$ cat src/rtl/alu_slice_seq.sv
// Multicycle 74181-compatible ALU: evaluates one SLICE_W-bit slice per clock, LSB first,
// chaining slices through a registered ripple carry. Carry pins are active-low.
module alu_slice_seq #(
  parameter int WIDTH   = 16,
  parameter int SLICE_W = 4
) (
  input  logic             clk,
  input  logic             rst,
  input  logic             in_valid,
  output logic             in_ready,
  input  logic [WIDTH-1:0] a,
  input  logic [WIDTH-1:0] b,
  input  logic             Cin,
  input  logic             mode,
  input  logic [3:0]       sel,
  output logic             out_valid,
  input  logic             out_ready,
  output logic [WIDTH-1:0] result,
  output logic             Cout,
  output logic             zero
);

  localparam int N     = WIDTH / SLICE_W;
  localparam int CNT_W = (N > 1) ? $clog2(N) : 1;
  localparam logic [CNT_W-1:0] CNT_LAST = CNT_W'(N - 1);
  localparam logic [CNT_W-1:0] CNT_ONE  = CNT_W'(1);

  localparam logic [1:0] S_IDLE = 2'd0;
  localparam logic [1:0] S_BUSY = 2'd1;
  localparam logic [1:0] S_DONE = 2'd2;

  function automatic logic [SLICE_W-1:0] logic_f(input logic [SLICE_W-1:0] x,
                                                 input logic [SLICE_W-1:0] y,
                                                 input logic [3:0]         s);
    case (s)
      4'h0:    logic_f = ~x;
      4'h1:    logic_f = ~(x | y);
      4'h2:    logic_f = ~x & y;
      4'h3:    logic_f = {SLICE_W{1'b0}};
      4'h4:    logic_f = ~(x & y);
      4'h5:    logic_f = ~y;
      4'h6:    logic_f = x ^ y;
      4'h7:    logic_f = x & ~y;
      4'h8:    logic_f = ~x | y;
      4'h9:    logic_f = ~(x ^ y);
      4'hA:    logic_f = y;
      4'hB:    logic_f = x & y;
      4'hC:    logic_f = {SLICE_W{1'b1}};
      4'hD:    logic_f = x | ~y;
      4'hE:    logic_f = x | y;
      4'hF:    logic_f = x;
      default: logic_f = x;
    endcase
  endfunction

  // 74181 arithmetic is F = P + Q + carry with these per-bit generate terms.
  function automatic logic [SLICE_W-1:0] arith_p(input logic [SLICE_W-1:0] x,
                                                 input logic [SLICE_W-1:0] y,
                                                 input logic [3:0]         s);
    arith_p = x | (y & {SLICE_W{s[0]}}) | (~y & {SLICE_W{s[1]}});
  endfunction

  function automatic logic [SLICE_W-1:0] arith_q(input logic [SLICE_W-1:0] x,
                                                 input logic [SLICE_W-1:0] y,
                                                 input logic [3:0]         s);
    arith_q = (x & ~y & {SLICE_W{s[2]}}) | (x & y & {SLICE_W{s[3]}});
  endfunction

  logic [1:0]       state_q, state_d;
  logic [CNT_W-1:0] cnt_q, cnt_d;
  logic [WIDTH-1:0] a_q, a_d, b_q, b_d;
  logic             carry_q, carry_d;
  logic             mode_q, mode_d;
  logic [3:0]       sel_q, sel_d;
  logic [WIDTH-1:0] result_q, result_d;
  logic             cout_q, cout_d;
  logic             zero_q, zero_d;
  logic             in_ready_q, in_ready_d;
  logic             out_valid_q, out_valid_d;

  int unsigned      base_s;
  logic [SLICE_W-1:0] a_sl_s, b_sl_s, p_s, q_s, f_s;
  logic [SLICE_W:0]   sum_s;
  logic [WIDTH-1:0]   mask_s, merged_s;

  // Datapath for the slice selected by the counter.
  always_comb begin
    base_s   = SLICE_W * 32'(cnt_q);
    a_sl_s   = SLICE_W'(a_q >> base_s);
    b_sl_s   = SLICE_W'(b_q >> base_s);
    p_s      = arith_p(a_sl_s, b_sl_s, sel_q);
    q_s      = arith_q(a_sl_s, b_sl_s, sel_q);
    sum_s    = {1'b0, p_s} + {1'b0, q_s} + {{SLICE_W{1'b0}}, carry_q};
    if (mode_q) begin
      f_s = logic_f(a_sl_s, b_sl_s, sel_q);
    end else begin
      f_s = sum_s[SLICE_W-1:0];
    end
    mask_s   = WIDTH'({SLICE_W{1'b1}}) << base_s;
    merged_s = (result_q & ~mask_s) | ((WIDTH'(f_s) << base_s) & mask_s);
  end

  // Handshake FSM and next-state for every register.
  always_comb begin
    state_d     = state_q;
    cnt_d       = cnt_q;
    a_d         = a_q;
    b_d         = b_q;
    carry_d     = carry_q;
    mode_d      = mode_q;
    sel_d       = sel_q;
    result_d    = result_q;
    cout_d      = cout_q;
    zero_d      = zero_q;
    in_ready_d  = in_ready_q;
    out_valid_d = out_valid_q;
    case (state_q)
      S_IDLE: begin
        if (in_valid && in_ready_q) begin
          a_d        = a;
          b_d        = b;
          carry_d    = ~Cin;
          mode_d     = mode;
          sel_d      = sel;
          cnt_d      = {CNT_W{1'b0}};
          in_ready_d = 1'b0;
          state_d    = S_BUSY;
        end else begin
          state_d = S_IDLE;
        end
      end
      S_BUSY: begin
        result_d = merged_s;
        carry_d  = mode_q ? 1'b0 : sum_s[SLICE_W];
        if (cnt_q == CNT_LAST) begin
          state_d     = S_DONE;
          out_valid_d = 1'b1;
          zero_d      = (merged_s == {WIDTH{1'b0}});
          cout_d      = mode_q ? 1'b1 : ~sum_s[SLICE_W];
        end else begin
          cnt_d = cnt_q + CNT_ONE;
        end
      end
      S_DONE: begin
        if (out_ready) begin
          state_d     = S_IDLE;
          out_valid_d = 1'b0;
          in_ready_d  = 1'b1;
        end else begin
          state_d = S_DONE;
        end
      end
      default: begin
        state_d     = S_IDLE;
        in_ready_d  = 1'b1;
        out_valid_d = 1'b0;
      end
    endcase
  end

  // State registers; reset aborts any operation in flight.
  always_ff @(posedge clk or posedge rst) begin
    if (rst) begin
      state_q     <= S_IDLE;
      cnt_q       <= {CNT_W{1'b0}};
      a_q         <= {WIDTH{1'b0}};
      b_q         <= {WIDTH{1'b0}};
      carry_q     <= 1'b0;
      mode_q      <= 1'b0;
      sel_q       <= 4'h0;
      result_q    <= {WIDTH{1'b0}};
      cout_q      <= 1'b1;
      zero_q      <= 1'b1;
      in_ready_q  <= 1'b1;
      out_valid_q <= 1'b0;
    end else begin
      state_q     <= state_d;
      cnt_q       <= cnt_d;
      a_q         <= a_d;
      b_q         <= b_d;
      carry_q     <= carry_d;
      mode_q      <= mode_d;
      sel_q       <= sel_d;
      result_q    <= result_d;
      cout_q      <= cout_d;
      zero_q      <= zero_d;
      in_ready_q  <= in_ready_d;
      out_valid_q <= out_valid_d;
    end
  end

  assign in_ready  = in_ready_q;
  assign out_valid = out_valid_q;
  assign result    = result_q;
  assign Cout      = cout_q;
  assign zero      = zero_q;

endmodule

$ cat config.mk
export PLATFORM = ihp-sg13g2
export DESIGN_NAME = alu_slice_seq
export DESIGN_NICKNAME = d
export VERILOG_FILES = /design/src/rtl/alu_slice_seq.sv
export SDC_FILE = /design/constraint.sdc
export NUM_CORES = 1
export LEC_CHECK = 0
export BUFFER_PORTS_ARGS = -buffer_cell sg13g2_buf_4
export CORE_MARGIN = 30
export CORE_UTILIZATION = 41
export CTS_CLUSTER_SIZE = 5
export DETAILED_ROUTE_END_ITERATION = 10
export PLACE_DENSITY = 0.6
export SYNTH_ARGS = -nofsm -noshare
export SYNTH_HDL_FRONTEND = slang
export SYNTH_SLANG_ARGS = --single-unit
$ cat constraint.sdc
create_clock -name clk -period 2.7 [get_ports clk]
set_clock_uncertainty 0.1 [all_clocks]
set_input_delay 0 -clock clk [delete_from_list [all_inputs] [get_ports clk]]
set_output_delay 0 -clock clk [all_outputs]
set_load 0.03 [all_outputs]
* Word-level counts from Yosys, hierarchy flattened
Cells that the tools add are included.
** Operators by class
- Equal/unequal tests :: 22
- Bitwise operators :: 27
- Shifts and indexed selects :: 4
- Multiplexer cells :: 19
- Reduce and logical (&&, ||, !) cells :: 11
- Add/subtract/negate cells :: 3
** Operators with widths (count)
- $pmux W4 S16 :: 1
- $and A16 B16 Y16 :: 2
- $eq A4 B4 Y1 const B :: 8
- $shr A16 B4 Y4 :: 2
- $and A4 B4 Y4 :: 7
- $or A4 B4 Y4 :: 6
- $not A4 Y4 :: 5
- $eq A4 B3 Y1 const B :: 4
- $logic_not A16 Y1 :: 1
- $not A16 Y16 :: 1
- $or A16 B16 Y16 :: 1
- $shl A4 B4 Y16 :: 1
- $shl A4 B4 Y16 const A :: 1
- $reduce_and A3 Y1 :: 3
- $eq A4 B2 Y1 const B :: 2
- $mux W1 :: 8
- $mux W2 :: 4
- $ne A2 B2 Y1 const B :: 4
- $pmux W1 S3 :: 2
- $pmux W2 S3 :: 1
- $reduce_and A2 Y1 :: 3
- $add A4 B4 Y5 :: 1
- $add A5 B1 Y5 :: 1
- $eq A2 B2 Y1 const B :: 2
- other kinds (12) :: 15
** Word-level totals
- Input port bits :: 42
- Output and inout port bits :: 20
- Word-level logic and storage cells :: 98
- Bits in registers :: 62

* Longest topological paths before layout
Gate-level depths: netlist of run 1.
- Depth in word-level cells :: 12
- Mapped depth :: 10
- Mapped depth without buffers :: 8

* Least setup slack after synthesis of run 1
No wires, ideal clock.
- Path type :: flip-flop to flip-flop
- Start :: register cnt_q[1]
- End :: register zero_q, in the netlist zero
- Required time :: 2.472 ns
- Buffers on the path :: 1
- Stages on the path, launching flop included :: 10
- Slack :: 1.118 ns
- Clock period less this slack :: 1.582 ns
- Setup time :: 0.128 ns
- Arrival :: 1.355 ns
- Path through :: dfrbpq_1 > buf_8 > mux4_1 > mux2_1 > o21ai_1 > nand3_1 > xnor2_1 > or4_1 > o21ai_1 > nand3_1
** Between the ends
- Cells in the longest elaborated chain, start to end :: 12
- Elaborated cells between the ends (all ways) :: 34
- Those cells by class :: add/sub (2); eq/ne (1); shift (4); mux (2); bitwise (23); reduce/logical (2)
** Ends and longest elaborated chain
- start: declaration :: RTL line 70 : logic [CNT_W-1:0] cnt_q, cnt_d;
- start signal: assignment :: RTL line 165 : cnt_q <= {CNT_W{1'b0}};
- start signal: assignment :: RTL line 178 : cnt_q <= cnt_d;
- $shr A16 B4 Y4 :: RTL line 90 : b_sl_s = SLICE_W'(b_q >> base_s);
- $not A4 Y4
- $and A4 B4 Y4 :: RTL line 43, 66
- $and A4 B4 Y4 :: RTL line 66 : arith_q = (x & ~y & {SLICE_W{s[2]}}) | (x & y & {SLICE_W{s[3]}});
- $or A4 B4 Y4 :: RTL line 66
- $add A4 B4 Y5 :: RTL line 93 : sum_s = {1'b0, p_s} + {1'b0, q_s} + {{SLICE_W{1'b0}}, carry_q};
- $add A5 B1 Y5 :: RTL line 93
- $mux W4 :: RTL line 94 : if (mode_q) begin
- $shl A4 B4 Y16 :: RTL line 100 : merged_s = (result_q & ~mask_s) | ((WIDTH'(f_s) << base_s) & mask_s);
- $and A16 B16 Y16 :: RTL line 100
- $or A16 B16 Y16 :: RTL line 100
- $logic_not A16 Y1 :: RTL line 138 : zero_d = (merged_s == {WIDTH{1'b0}});
- end signal: assignment :: RTL line 186 : zero_q <= zero_d;
- end: declaration :: RTL line 77 : logic zero_q, zero_d;
Parallel ways exist; a longest one is shown, timed or not.
A chain may end at the register's enable or synchronous reset.

* Worst setup path after layout of run 1
- Start :: register cnt_q[0]
- End :: register zero_q, in the netlist zero
Same word-level chain as after synthesis.

==> flow_metrics.py, run 1 <==
metrics = {
    "outcome": {
        "status": "complete, but fails checks",
        "violations": "max-fanout violations",
    },
    "pwr": {
        "powerDensity_nw_per_um2": 579,
        "seqPwrFrac_pct": 48.1,
        "ir_worst_vdd_mv": 6.71,
        "p_int_w": 0.00310,
        "total_power_w": 0.00428,
        "clock_power_share_pct": 16.4,
        "leakage_nw": 411,
        "p_sw_w": 0.00118,
        "combPwrFrac_pct": 35.6,
        "sw_frac_of_total_pct": 27.6,
    },
    "floorplan": {
        "initial_utilization_pct": 41.4,
        "coreArea_sq_um": 12900,
        "row_count": 30,
        "tapCellCount": 0,
        "die_area_sq_um": 30300,
        "die_w_um": 174,
        "pin_count": 62,
        "dieHeight_um": 174,
    },
    "logic_synthesis": {
        "synthDistinctLibCells": 24,
        "synth_fp_nets": 279,
        "ys_seq_elements": 62,
        "ys.warnings.count": 1,
        "synth_top_cell_area_share_pct": 56.8,
        "syn_area_per_cell_sq_um": 22.6,
        "synth_area_sq_um": 5350,
        "synthCells": 237,
        "yosysSeqAreaShare_pct": 56.8,
        "yosys.area.top_type": "dfrbpq_1",
        "synth_area_leaders": "dfrbpq_1 57%, mux2_1 20%, mux4_1 5.7%",
    },
    "routing": {
        "drtIter0Drc": 91,
        "wirelength_metal2_um": 5550,
        "drc": 0,
        "top_layer": "Metal4",
        "viasPerCell": 5.76,
        "wl_per_cell_um": 28.6,
        "wl_um": 10600,
        "drtAntennaViolNets": 0,
        "wl_metal4_um": 65,
        "drt-pass1-iter-count": 4,
        "wl_metal3_um": 5020,
        "via_count": 2141,
    },
    "cts": {
        "cts-buffers-inserted": 17,
        "cts.sinks": 62,
        "cts_setup_buffers": 0,
        "cts_max_path_buffers": 2,
        "cts_tree": "done",
        "clk_latency_ps": 340,
        "cts_resized": 0,
        "htree_levels": 4,
        "clk_pin_slew_ps": 30,
        "clockRootBuffer": "buf_4",
        "holdBufCountCts": 42,
    },
    "grt": {
        "grt_pass1_wl_um": 16800,
        "grt_max_degree": 17,
        "antenna_found_initial": 0,
        "grt_usage_pct": 4.97,
        "grt-ovfl-total": 0,
        "grt_pass1_vias": 2455,
    },
    "finish": {
        "instances_no_fill": 372,
        "area_growth_pct": 38.3,
        "final_cell_mix": "62 x dfrbpq_1, 62 x buf_4, 60 x mux2_1, 42 x dlygate4sd3_1",
        "nets": 414,
        "final_layout_size_suffix_gt1_share_pct": 21.0,
        "antenna_cells": 0,
    },
    "worst_setup_path": {
        "slowest_stage": "mux4_1",
        "required_ps": 2810,
        "cp_data_arrival_time_ps": 2130,
        "crit_chain": "buf_1 > mux4_1 > inv_1 > o21ai_1 > a21oi_1 > o21ai_1 > xnor2_1 > o21ai_1 > nand3_1",
        "cp-end-kind": "register",
        "cp-start-kind": "register",
        "cp_slowest_stage_delay_ps": 360,
        "cp_max_fo": 7,
        "cpMostUsedCell": "o21ai_1",
        "path_class": "register to register",
    },
    "hold_path": {
        "hold_path_class": "input port to register",
    },
    "place": {
        "dp_cells": 311,
        "place_congestion": 0.519,
        "dpl.hpwl_um": 8180,
        "port_buffers": 61,
    },
    "sta": {
        "max_freq_mhz": 495,
        "slew_violations": 0,
        "hold_ws_ps": 133,
        "drv_fanout": 1,
        "grt_setup_unrepaired": "false",
        "slew_headroom_pct": 82.9,
        "setup_viol": 0,
        "fin_crit_ps": 2020,
        "tightest_slew_ps": 428,
        "hold_viol_final": 0,
        "timing.final.crit_share_pct": 74.8,
        "setup_tns_ps": 0,
    },
    "job": {
        "max-cap-violations": 0,
    },
}
## worst max-delay path, delay by kind of cell (launching register included)
family / cells / cell delay (ps)
and+or+nand+nor: 1 / 110
DFF: 1 / 270
buffers and inverters: 2 / 390
xor gates and xnor gates: 1 / 210
muxes: 1 / 360
AOI/OAI and AO/OA: 4 / 470
## cell usage after synthesis
cell type,count
dfrbpq_1,62
mux2_1,60
nor2_1,20
inv_1,17
o21ai_1,15
nand2_1,13
mux4_1,8
a21oi_1,5
buf_1,5
nand3_1,5
a21o_1,4
nor3_1,4
a22oi_1,3
nor2b_1,3
nor4_1,2
xnor2_1,2
xor2_1,2
and2_1,1
buf_4,1
buf_8,1
nand2b_1,1
nand3b_1,1
or2_1,1
or4_1,1
## state kept, by name, indices dropped and copies added, names as in the netlist
signal,count
a_q,16
b_q,16
mode_q,1
carry_q,1
out_valid,1
Cout,1
zero,1
result,16
sel_q,4
cnt_q,2
state_q,2
in_ready,1
## worst paths after layout
path | start | slack [ps] | endpoint | depth (start not counted)
worst max-delay path | cnt_q[0]$_DFFE_PP0P_ | 680 | zero$_DFFE_PP1P_ | 9
worst min-delay path | a[15] | 130 | a_q[15]$_DFFE_PP0P_ | 3
worst max register to register | cnt_q[0]$_DFFE_PP0P_ | 680 | zero$_DFFE_PP1P_ | 9
worst min register to register | Cout$_DFFE_PP1P_ | 210 | Cout$_DFFE_PP1P_ | 1
max in group asynchronous | rst | 1520 | result[12]$_DFFE_PP0P_ | 6
min in group asynchronous | rst | 300 | a_q[12]$_DFFE_PP0P_ | 3
## logic make-up (layout without fill, tap and decap cells)
logic type | Yosys count | count (layout) | synth area share, %
AND/OR/NAND/NOR | 52 | 52 | 7.94
buffers and inverters | 24 | 159 | 3.12
XOR/XNOR | 4 | 4 | 1.09
flip-flops | 62 | 62 | 56.8
multiplexers | 68 | 68 | 26.1
AO/OA/AOI/OAI | 27 | 27 | 4.95
## power groups by stage
stage / logic (W) / clock network (W) / registers (W)
floorplan: 0.000997 / 0 / 0.00210
global placement: 0.00146 / 0 / 0.00208
detailed placement: 0.00149 / 0 / 0.00208
CTS: 0.00153 / 0.000714 / 0.00207
global route: 0.00166 / 0.000750 / 0.00211
finish: 0.00152 / 0.000701 / 0.00206
## per-stage QoR
step                utilization, %  setup WS (ps)  area, sq um
detailed placement            48.8            664         6300
global route                  57.3            515         7390
CTS                           57.3            657         7390
floorplan                        -           1120         5350
global placement              48.8            782         6300
finish                        57.3            681         7390
## layer usage
metal | track usage [%] | vias to the layer above
Metal1 | - | 1163
Metal2 | 11.7 | 966
Metal3 | 8.52 | 12
Metal4 | 0 | 0
Metal5 | 0 | -
## cell type report
| cell class | instances | area (sq um) |
|---|---|---|
| multi-input combinational | 151 | 2140 |
| fill | 658 | 5510 |
| inverter | 17 | 92.5 |
| sequential | 62 | 3040 |
| clock buffer | 17 | 392 |
| clock inverter | 2 | 10.9 |
| timing repair buffer | 123 | 1720 |
(Power assumes the default switching activity.)
==> run 2: changes to the inputs <==
ABC_AREA = 1   (was not set)
clock period = 1.9 ns   (was 2.7 ns; I/O delays follow)
==> run 2 against run 1 <==
Net effect: the flow still finishes with violations (max-fanout violations); global-route usage is 0.46 points higher; clock-buffer cell count unchanged; via count grew 33%; first-iteration DRC count fell by 5.5%; area after synthesis grew 7.7%; non-clock buffer count rose by 34; synthesized cell count grew 51%; maximum frequency rose by 12%; register-to-register slack got worse by 580 ps; sequential share of layout area decreased by 3.4 points; critical path depth is 9 higher; final cell count increased by 41%; largest cell class unchanged; highest routed layer unchanged.
==> flow_metrics.py, run 2 <==
metrics = {
    "floorplan": {
        "die_area_sq_um": 31900,
        "dieHeight_um": 179,
        "tapCellCount": 0,
        "row_count": 31,
        "die_w_um": 179,
        "coreArea_sq_um": 13800,
        "pin_count": 62,
        "initial_utilization_pct": 41.6,
    },
    "routing": {
        "wl_um": 12200,
        "drt-pass1-iter-count": 4,
        "viasPerCell": 5.41,
        "drtIter0Drc": 86,
        "drc": 0,
        "wl_per_cell_um": 23.3,
        "via_count": 2838,
        "drtAntennaViolNets": 0,
    },
    "worst_setup_path": {
        "cp_data_arrival_time_ps": 1910,
        "required_ps": 2010,
        "cp_slowest_stage_delay_ps": 240,
        "reg2reg_to": "zero$_DFFE_PP1P_",
        "critPathBufInv": 5,
        "cp-end-kind": "register",
        "crit_chain": "inv_4 > nand2_2 > buf_4 > inv_2 > a22oi_1 > nand2_2 > inv_1 > nand3_1 > nand2_1 > nand2_2 > nor2_2 > xnor2_1 > buf_2 > a21oi_1 > nor2_1 > nand2_1 > nor2b_2 > a21oi_2",
        "path_class": "register to register",
        "ff2ff_path_depth": 18,
        "worstReg2RegStart": "cnt_q[0]$_DFFE_PP0P_",
        "cp_top_family": "simple AND/OR/NAND/NOR gates",
        "cp-start-kind": "register",
        "cp_max_fo": 7,
        "r2r_slack_ps": 100,
        "crit_path_end": "zero$_DFFE_PP1P_",
        "slowest_stage": "dfrbpq_2",
        "critPathLaunch": "cnt_q[0]$_DFFE_PP0P_",
        "cpMostUsedCell": "nand2_2",
        "critical_path_depth": 18,
    },
    "cts": {
        "cts.sinks": 62,
        "clockRootBuffer": "buf_4",
        "htree_levels": 4,
        "cts_max_path_buffers": 2,
        "clk_latency_ps": 330,
        "cts_tree": "done",
        "cts-buffers-inserted": 17,
        "clk_pin_slew_ps": 30,
    },
    "finish": {
        "nets": 567,
        "fill_cells": 778,
        "area_growth_pct": 40.2,
        "final_layout_size_suffix_gt1_share_pct": 23.8,
        "multi_input_area_sq_um": 2380,
        "layout.area.seq_sq_um": 3040,
        "fin_area_sq_um": 8070,
        "layout_commonest_cell": "buf_4",
        "antenna_cells": 0,
        "final_cell_mix": "65 x buf_4, 60 x dfrbpq_1, 52 x nand2_1, 44 x nor2_1, 44 x buf_1",
    },
    "sta": {
        "tightest_slew_ps": 250,
        "max_freq_mhz": 556,
        "slew_headroom_pct": 90.0,
        "fin_crit_ps": 1800,
        "slew_violations": 0,
        "hold_viol_final": 0,
        "setup_viol": 0,
        "grt_setup_unrepaired": "true",
        "timing.final.crit_share_pct": 94.6,
        "fin_ws_ps": 103,
        "drv_fanout": 1,
    },
    "grt": {
        "grt_use_metal3_pct": 9.00,
        "grt_use_metal2_pct": 13.1,
        "grt_max_degree": 17,
        "grt_usage_pct": 5.43,
        "grt-busiest-layer": "Metal2",
        "antenna_found_initial": 0,
        "grt_pass1_vias": 2963,
        "grt_pass1_wl_um": 19100,
        "metal4_usage_pct": 0.0848,
        "grt-ovfl-total": 0,
    },
    "logic_synthesis": {
        "synth_area_sq_um": 5760,
        "yosysSeqAreaShare_pct": 52.7,
        "synth_top_cell_area_share_pct": 52.7,
        "synthDistinctLibCells": 27,
        "ys_seq_elements": 62,
        "synthCells": 359,
        "ys.warnings.count": 1,
        "synth_most_common_cell": "dfrbpq_1",
        "synth.top_cells.by_count": "62 x dfrbpq_1, 57 x nand2_1, 46 x nor2_1",
        "synth_area_leaders": "dfrbpq_1 53%, nand2_1 7.2%, mux2_1 6.9%",
        "yosys.area.top_type": "dfrbpq_1",
        "syn_area_per_cell_sq_um": 16.0,
        "synth-main-ff-cell": "dfrbpq_1",
        "synth_fp_nets": 401,
    },
    "place": {
        "postPlaceCellArea_sq_um": 6830,
        "place_congestion": 0.500,
        "dpl.hpwl_um": 9260,
        "pre_cts_ws_ps": -67.8,
        "port_buffers": 61,
    },
    "job": {
        "max-cap-violations": 0,
    },
    "hold_path": {
        "hold_path_class": "input port to register",
    },
    "outcome": {
        "status": "complete, but fails checks",
        "violations": "max-fanout violations",
    },
}
-- run 2: cell types whose count changed in the layout (fill, tap and decap cells not counted), moves of 10 or more --
cell     previous run  this run
nor2_1             20        44
nand2_1            13        52
a21oi_1             5        37
nand3_1             5        16
buf_1              20        44
inv_1              19        36
o21ai_1            15        25
nand2_2             0        14
mux2_1             60        22
-- run 2: cell families (layout without fill, tap and decap cells) --
family	count (synthesis)	count (layout)	synth area share, %
AOI/OAI and AO/OA	72	72	11.6
xor gates and xnor gates	3	3	0.756
buffers and inverters	50	216	6.65
DFF	62	62	52.7
muxes	23	23	7.28
and+or+nand+nor	149	149	21.0
-- run 2: layer usage --
layer   wire [um]  up-vias
Metal1          -     1560
Metal4        250        0
Metal3       5540       41
Metal2       6430     1237
Metal5          0        -
-- run 2: repair_timing --
| item | CTS | global route |
|---|---|---|
| setup buffers | 1 | 12 |
| hold buffers | 41 | 0 |
| pin swaps | 1 | 15 |
| hold endpoints to repair | 45 | 0 |
| resized for setup | 0 | 17 |
| endpoints found under the setup margin | 2 | 5 |
-- run 2: layout make-up --
cell class	instances	share of cell area [%]
inverters	40	2.97
clock inverters	2	0.135
multi-input cells	247	29.5
repair buffers	157	24.8
clock buffers	17	4.86
flip-flops and latches	62	37.7
-- run 2: how the worst min path moves through the flow --
stage,start,end,cells past startpoint
2_1_floorplan,a[10],a_q[10]$_DFFE_PP0P_,2
3_3_place_gp,mode,mode_q$_DFFE_PP0P_,3
3_5_place_dp,b[5],b_q[5]$_DFFE_PP0P_,3
4_1_cts,b[5],b_q[5]$_DFFE_PP0P_,4
5_1_grt,a[0],a_q[0]$_DFFE_PP0P_,3
6_report,b[5],b_q[5]$_DFFE_PP0P_,4
-- run 2: through the flow --
step	hold WS, ps	TNS (ps)	instances	utilization (%)
finish	127	0	525	58.3
CTS	102	0	514	57.2
detailed placement	80.9	-70.6	453	49.4
global route	86.1	-42.9	525	58.3
floorplan	14.1	0	359	-
global placement	81.6	-62.8	453	49.4
-- run 2: worst register-to-register path, stage by stage (launching register included) --
cell	delay [ps]
dfrbpq_2	240
inv_4	40
nand2_2	70
buf_4	120
inv_2	50
a22oi_1	90
nand2_2	70
inv_1	40
nand3_1	90
nand2_1	70
nand2_2	60
nor2_2	60
xnor2_1	90
buf_2	120
a21oi_1	90
nor2_1	80
nand2_1	80
nor2b_2	60
a21oi_2	60
Power of run 2 is not shown: default switching activity piles up to over one toggle a cycle in this logic, so the estimate is an artifact.
==> run 3: changes to the inputs <==
GPL_TIMING_DRIVEN = 0   (was not set)
==> run 3 against run 2 <==
Net effect: core utilization grew 1.2 points; the run still ends with max-fanout violations unresolved; critical path type unchanged; first-iteration DRC count is 17% higher; wire length rose by 9.6%; worst setup slack got worse by 81 ps.
==> flow_metrics.py, run 3 (same netlist as run 2, synthesis figures left out) <==
metrics = {
    "outcome": {
        "status": "complete, but fails checks",
        "violations": "max-fanout violations",
    },
    "worst_setup_path": {
        "cp_max_fo": 7,
        "critPathBufInv": 3,
        "cp_top_family": "simple AND/OR/NAND/NOR gates",
        "cp_slowest_stage_delay_ps": 200,
        "path_class": "register to register",
        "cp_data_arrival_time_ps": 1990,
        "cp-start-kind": "register",
        "crit_chain": "buf_16 > nor2_2 > buf_8 > nand2_2 > nand2_2 > nor2_2 > nand2_1 > nand3_1 > nand2_1 > nand2_2 > nand2_1 > nand2_2 > nor2_2 > xnor2_1 > buf_2 > a21oi_2 > nor2_1 > nand2_1 > nor2b_1 > a21oi_1",
        "required_ps": 2010,
        "cp-end-kind": "register",
        "slowest_stage": "dfrbpq_2",
    },
    "sta": {
        "max_freq_mhz": 533,
        "slew_violations": 0,
        "timing.final.crit_share_pct": 98.8,
        "fin_crit_ps": 1880,
        "setup_viol": 0,
        "grt_setup_unrepaired": "true",
        "drv_fanout": 1,
        "hold_viol_final": 0,
        "slew_headroom_pct": 89.6,
        "fin_ws_ps": 22.2,
        "tightest_slew_ps": 262,
    },
    "floorplan": {
        "dieHeight_um": 179,
        "pin_count": 62,
        "coreArea_sq_um": 13800,
        "die_w_um": 179,
        "row_count": 31,
        "tapCellCount": 0,
        "initial_utilization_pct": 41.6,
        "die_area_sq_um": 31900,
    },
    "finish": {
        "final_cell_mix": "64 x buf_4, 61 x dfrbpq_1, 51 x nand2_1, 46 x buf_1, 45 x nor2_1",
        "nets": 574,
        "antenna_cells": 0,
        "instances_no_fill": 532,
        "area_growth_pct": 43.2,
        "final_layout_size_suffix_gt1_share_pct": 24.4,
        "fill_cells": 731,
        "layout_commonest_cell": "buf_4",
    },
    "routing": {
        "drc": 0,
        "drt-pass1-iter-count": 4,
        "drtIter0Drc": 101,
        "via_count": 2937,
        "wl_per_cell_um": 25.2,
        "viasPerCell": 5.52,
        "drtAntennaViolNets": 0,
        "wl_um": 13400,
    },
    "place": {
        "pre_cts_ws_ps": -558,
        "dpl.hpwl_um": 9900,
        "port_buffers": 61,
        "dp_cells": 443,
        "place_congestion": 0.503,
    },
    "cts": {
        "htree_levels": 4,
        "cts_max_path_buffers": 2,
        "cts-buffers-inserted": 17,
        "clk_latency_ps": 340,
        "clockRootBuffer": "buf_4",
        "cts.sinks": 62,
        "cts_tree": "done",
        "clk_pin_slew_ps": 30,
    },
    "hold_path": {
        "hold_path_class": "input port to register",
    },
    "grt": {
        "antenna_found_initial": 0,
        "grt-ovfl-total": 0,
        "grt_pass1_vias": 3151,
        "grt_max_degree": 17,
        "grt_usage_pct": 5.93,
        "grt_pass1_wl_um": 20800,
    },
    "job": {
        "max-cap-violations": 0,
    },
}
-- run 3: cell type report --
cell class / instances / area (sq um) / share of cell area [%]
Sequential cell: 62 / 3040 / 36.9
Inverter: 40 / 243 / 2.95
Clock inverter: 2 / 10.9 / 0.132
Clock buffer: 17 / 392 / 4.75
Buffer: 9 / 98.0 / 1.19
Multi-Input combinational cell: 247 / 2390 / 29.0
Timing Repair Buffer: 155 / 2070 / 25.1
-- run 3: final timing paths --
path,startpoint,endpoint,slack (ps),cells after the start
worst max-delay path,cnt_q[0]$_DFFE_PP0P_,zero$_DFFE_PP1P_,20,20
worst min-delay path,b[4],b_q[4]$_DFFE_PP0P_,120,4
worst max register to register,cnt_q[0]$_DFFE_PP0P_,zero$_DFFE_PP1P_,20,20
worst min register to register,Cout$_DFFE_PP1P_,Cout$_DFFE_PP1P_,190,2
max in group asynchronous,rst,b_q[1]$_DFFE_PP0P_,790,6
min in group asynchronous,rst,sel_q[2]$_DFFE_PP0P_,340,4
-- run 3: timing repair --
item	in CTS	in global routing
hold buffers	41	0
setup buffers	21	9
endpoints found under the setup margin	19	24
resized for setup	26	7
hold endpoints to repair	43	0
pin swaps	15	7
-- run 3: through the flow --
| step | hold slack [ps] | util [%] | area (sq um) | TNS (ps) |
|---|---|---|---|---|
| final | 123 | 59.6 | 8240 | 0 |
| after global routing | 102 | 59.6 | 8240 | -112 |
| after CTS | 111 | 58.9 | 8160 | 0 |
| after detailed placement | 82.1 | 49.2 | 6810 | -5370 |
| after global placement | 82.3 | 48.0 | 6640 | -97.8 |
| after floorplan | 14.1 | - | 5760 | 0 |
-- run 3: routing by layer --
metal	track usage, %	wire length [um]	vias up
Metal1	-	-	1565
Metal2	14.0	7140	1341
Metal3	10.1	6160	31
Metal4	0	92	0
Metal5	0	0	-
-- run 3: tightest hold or removal path: stages --
cell and delay, ps:
dlygate4sd3_1 360, buf_4 70, nor2_1 60, a21oi_1 30
Power of run 3 is left out for the same reason.
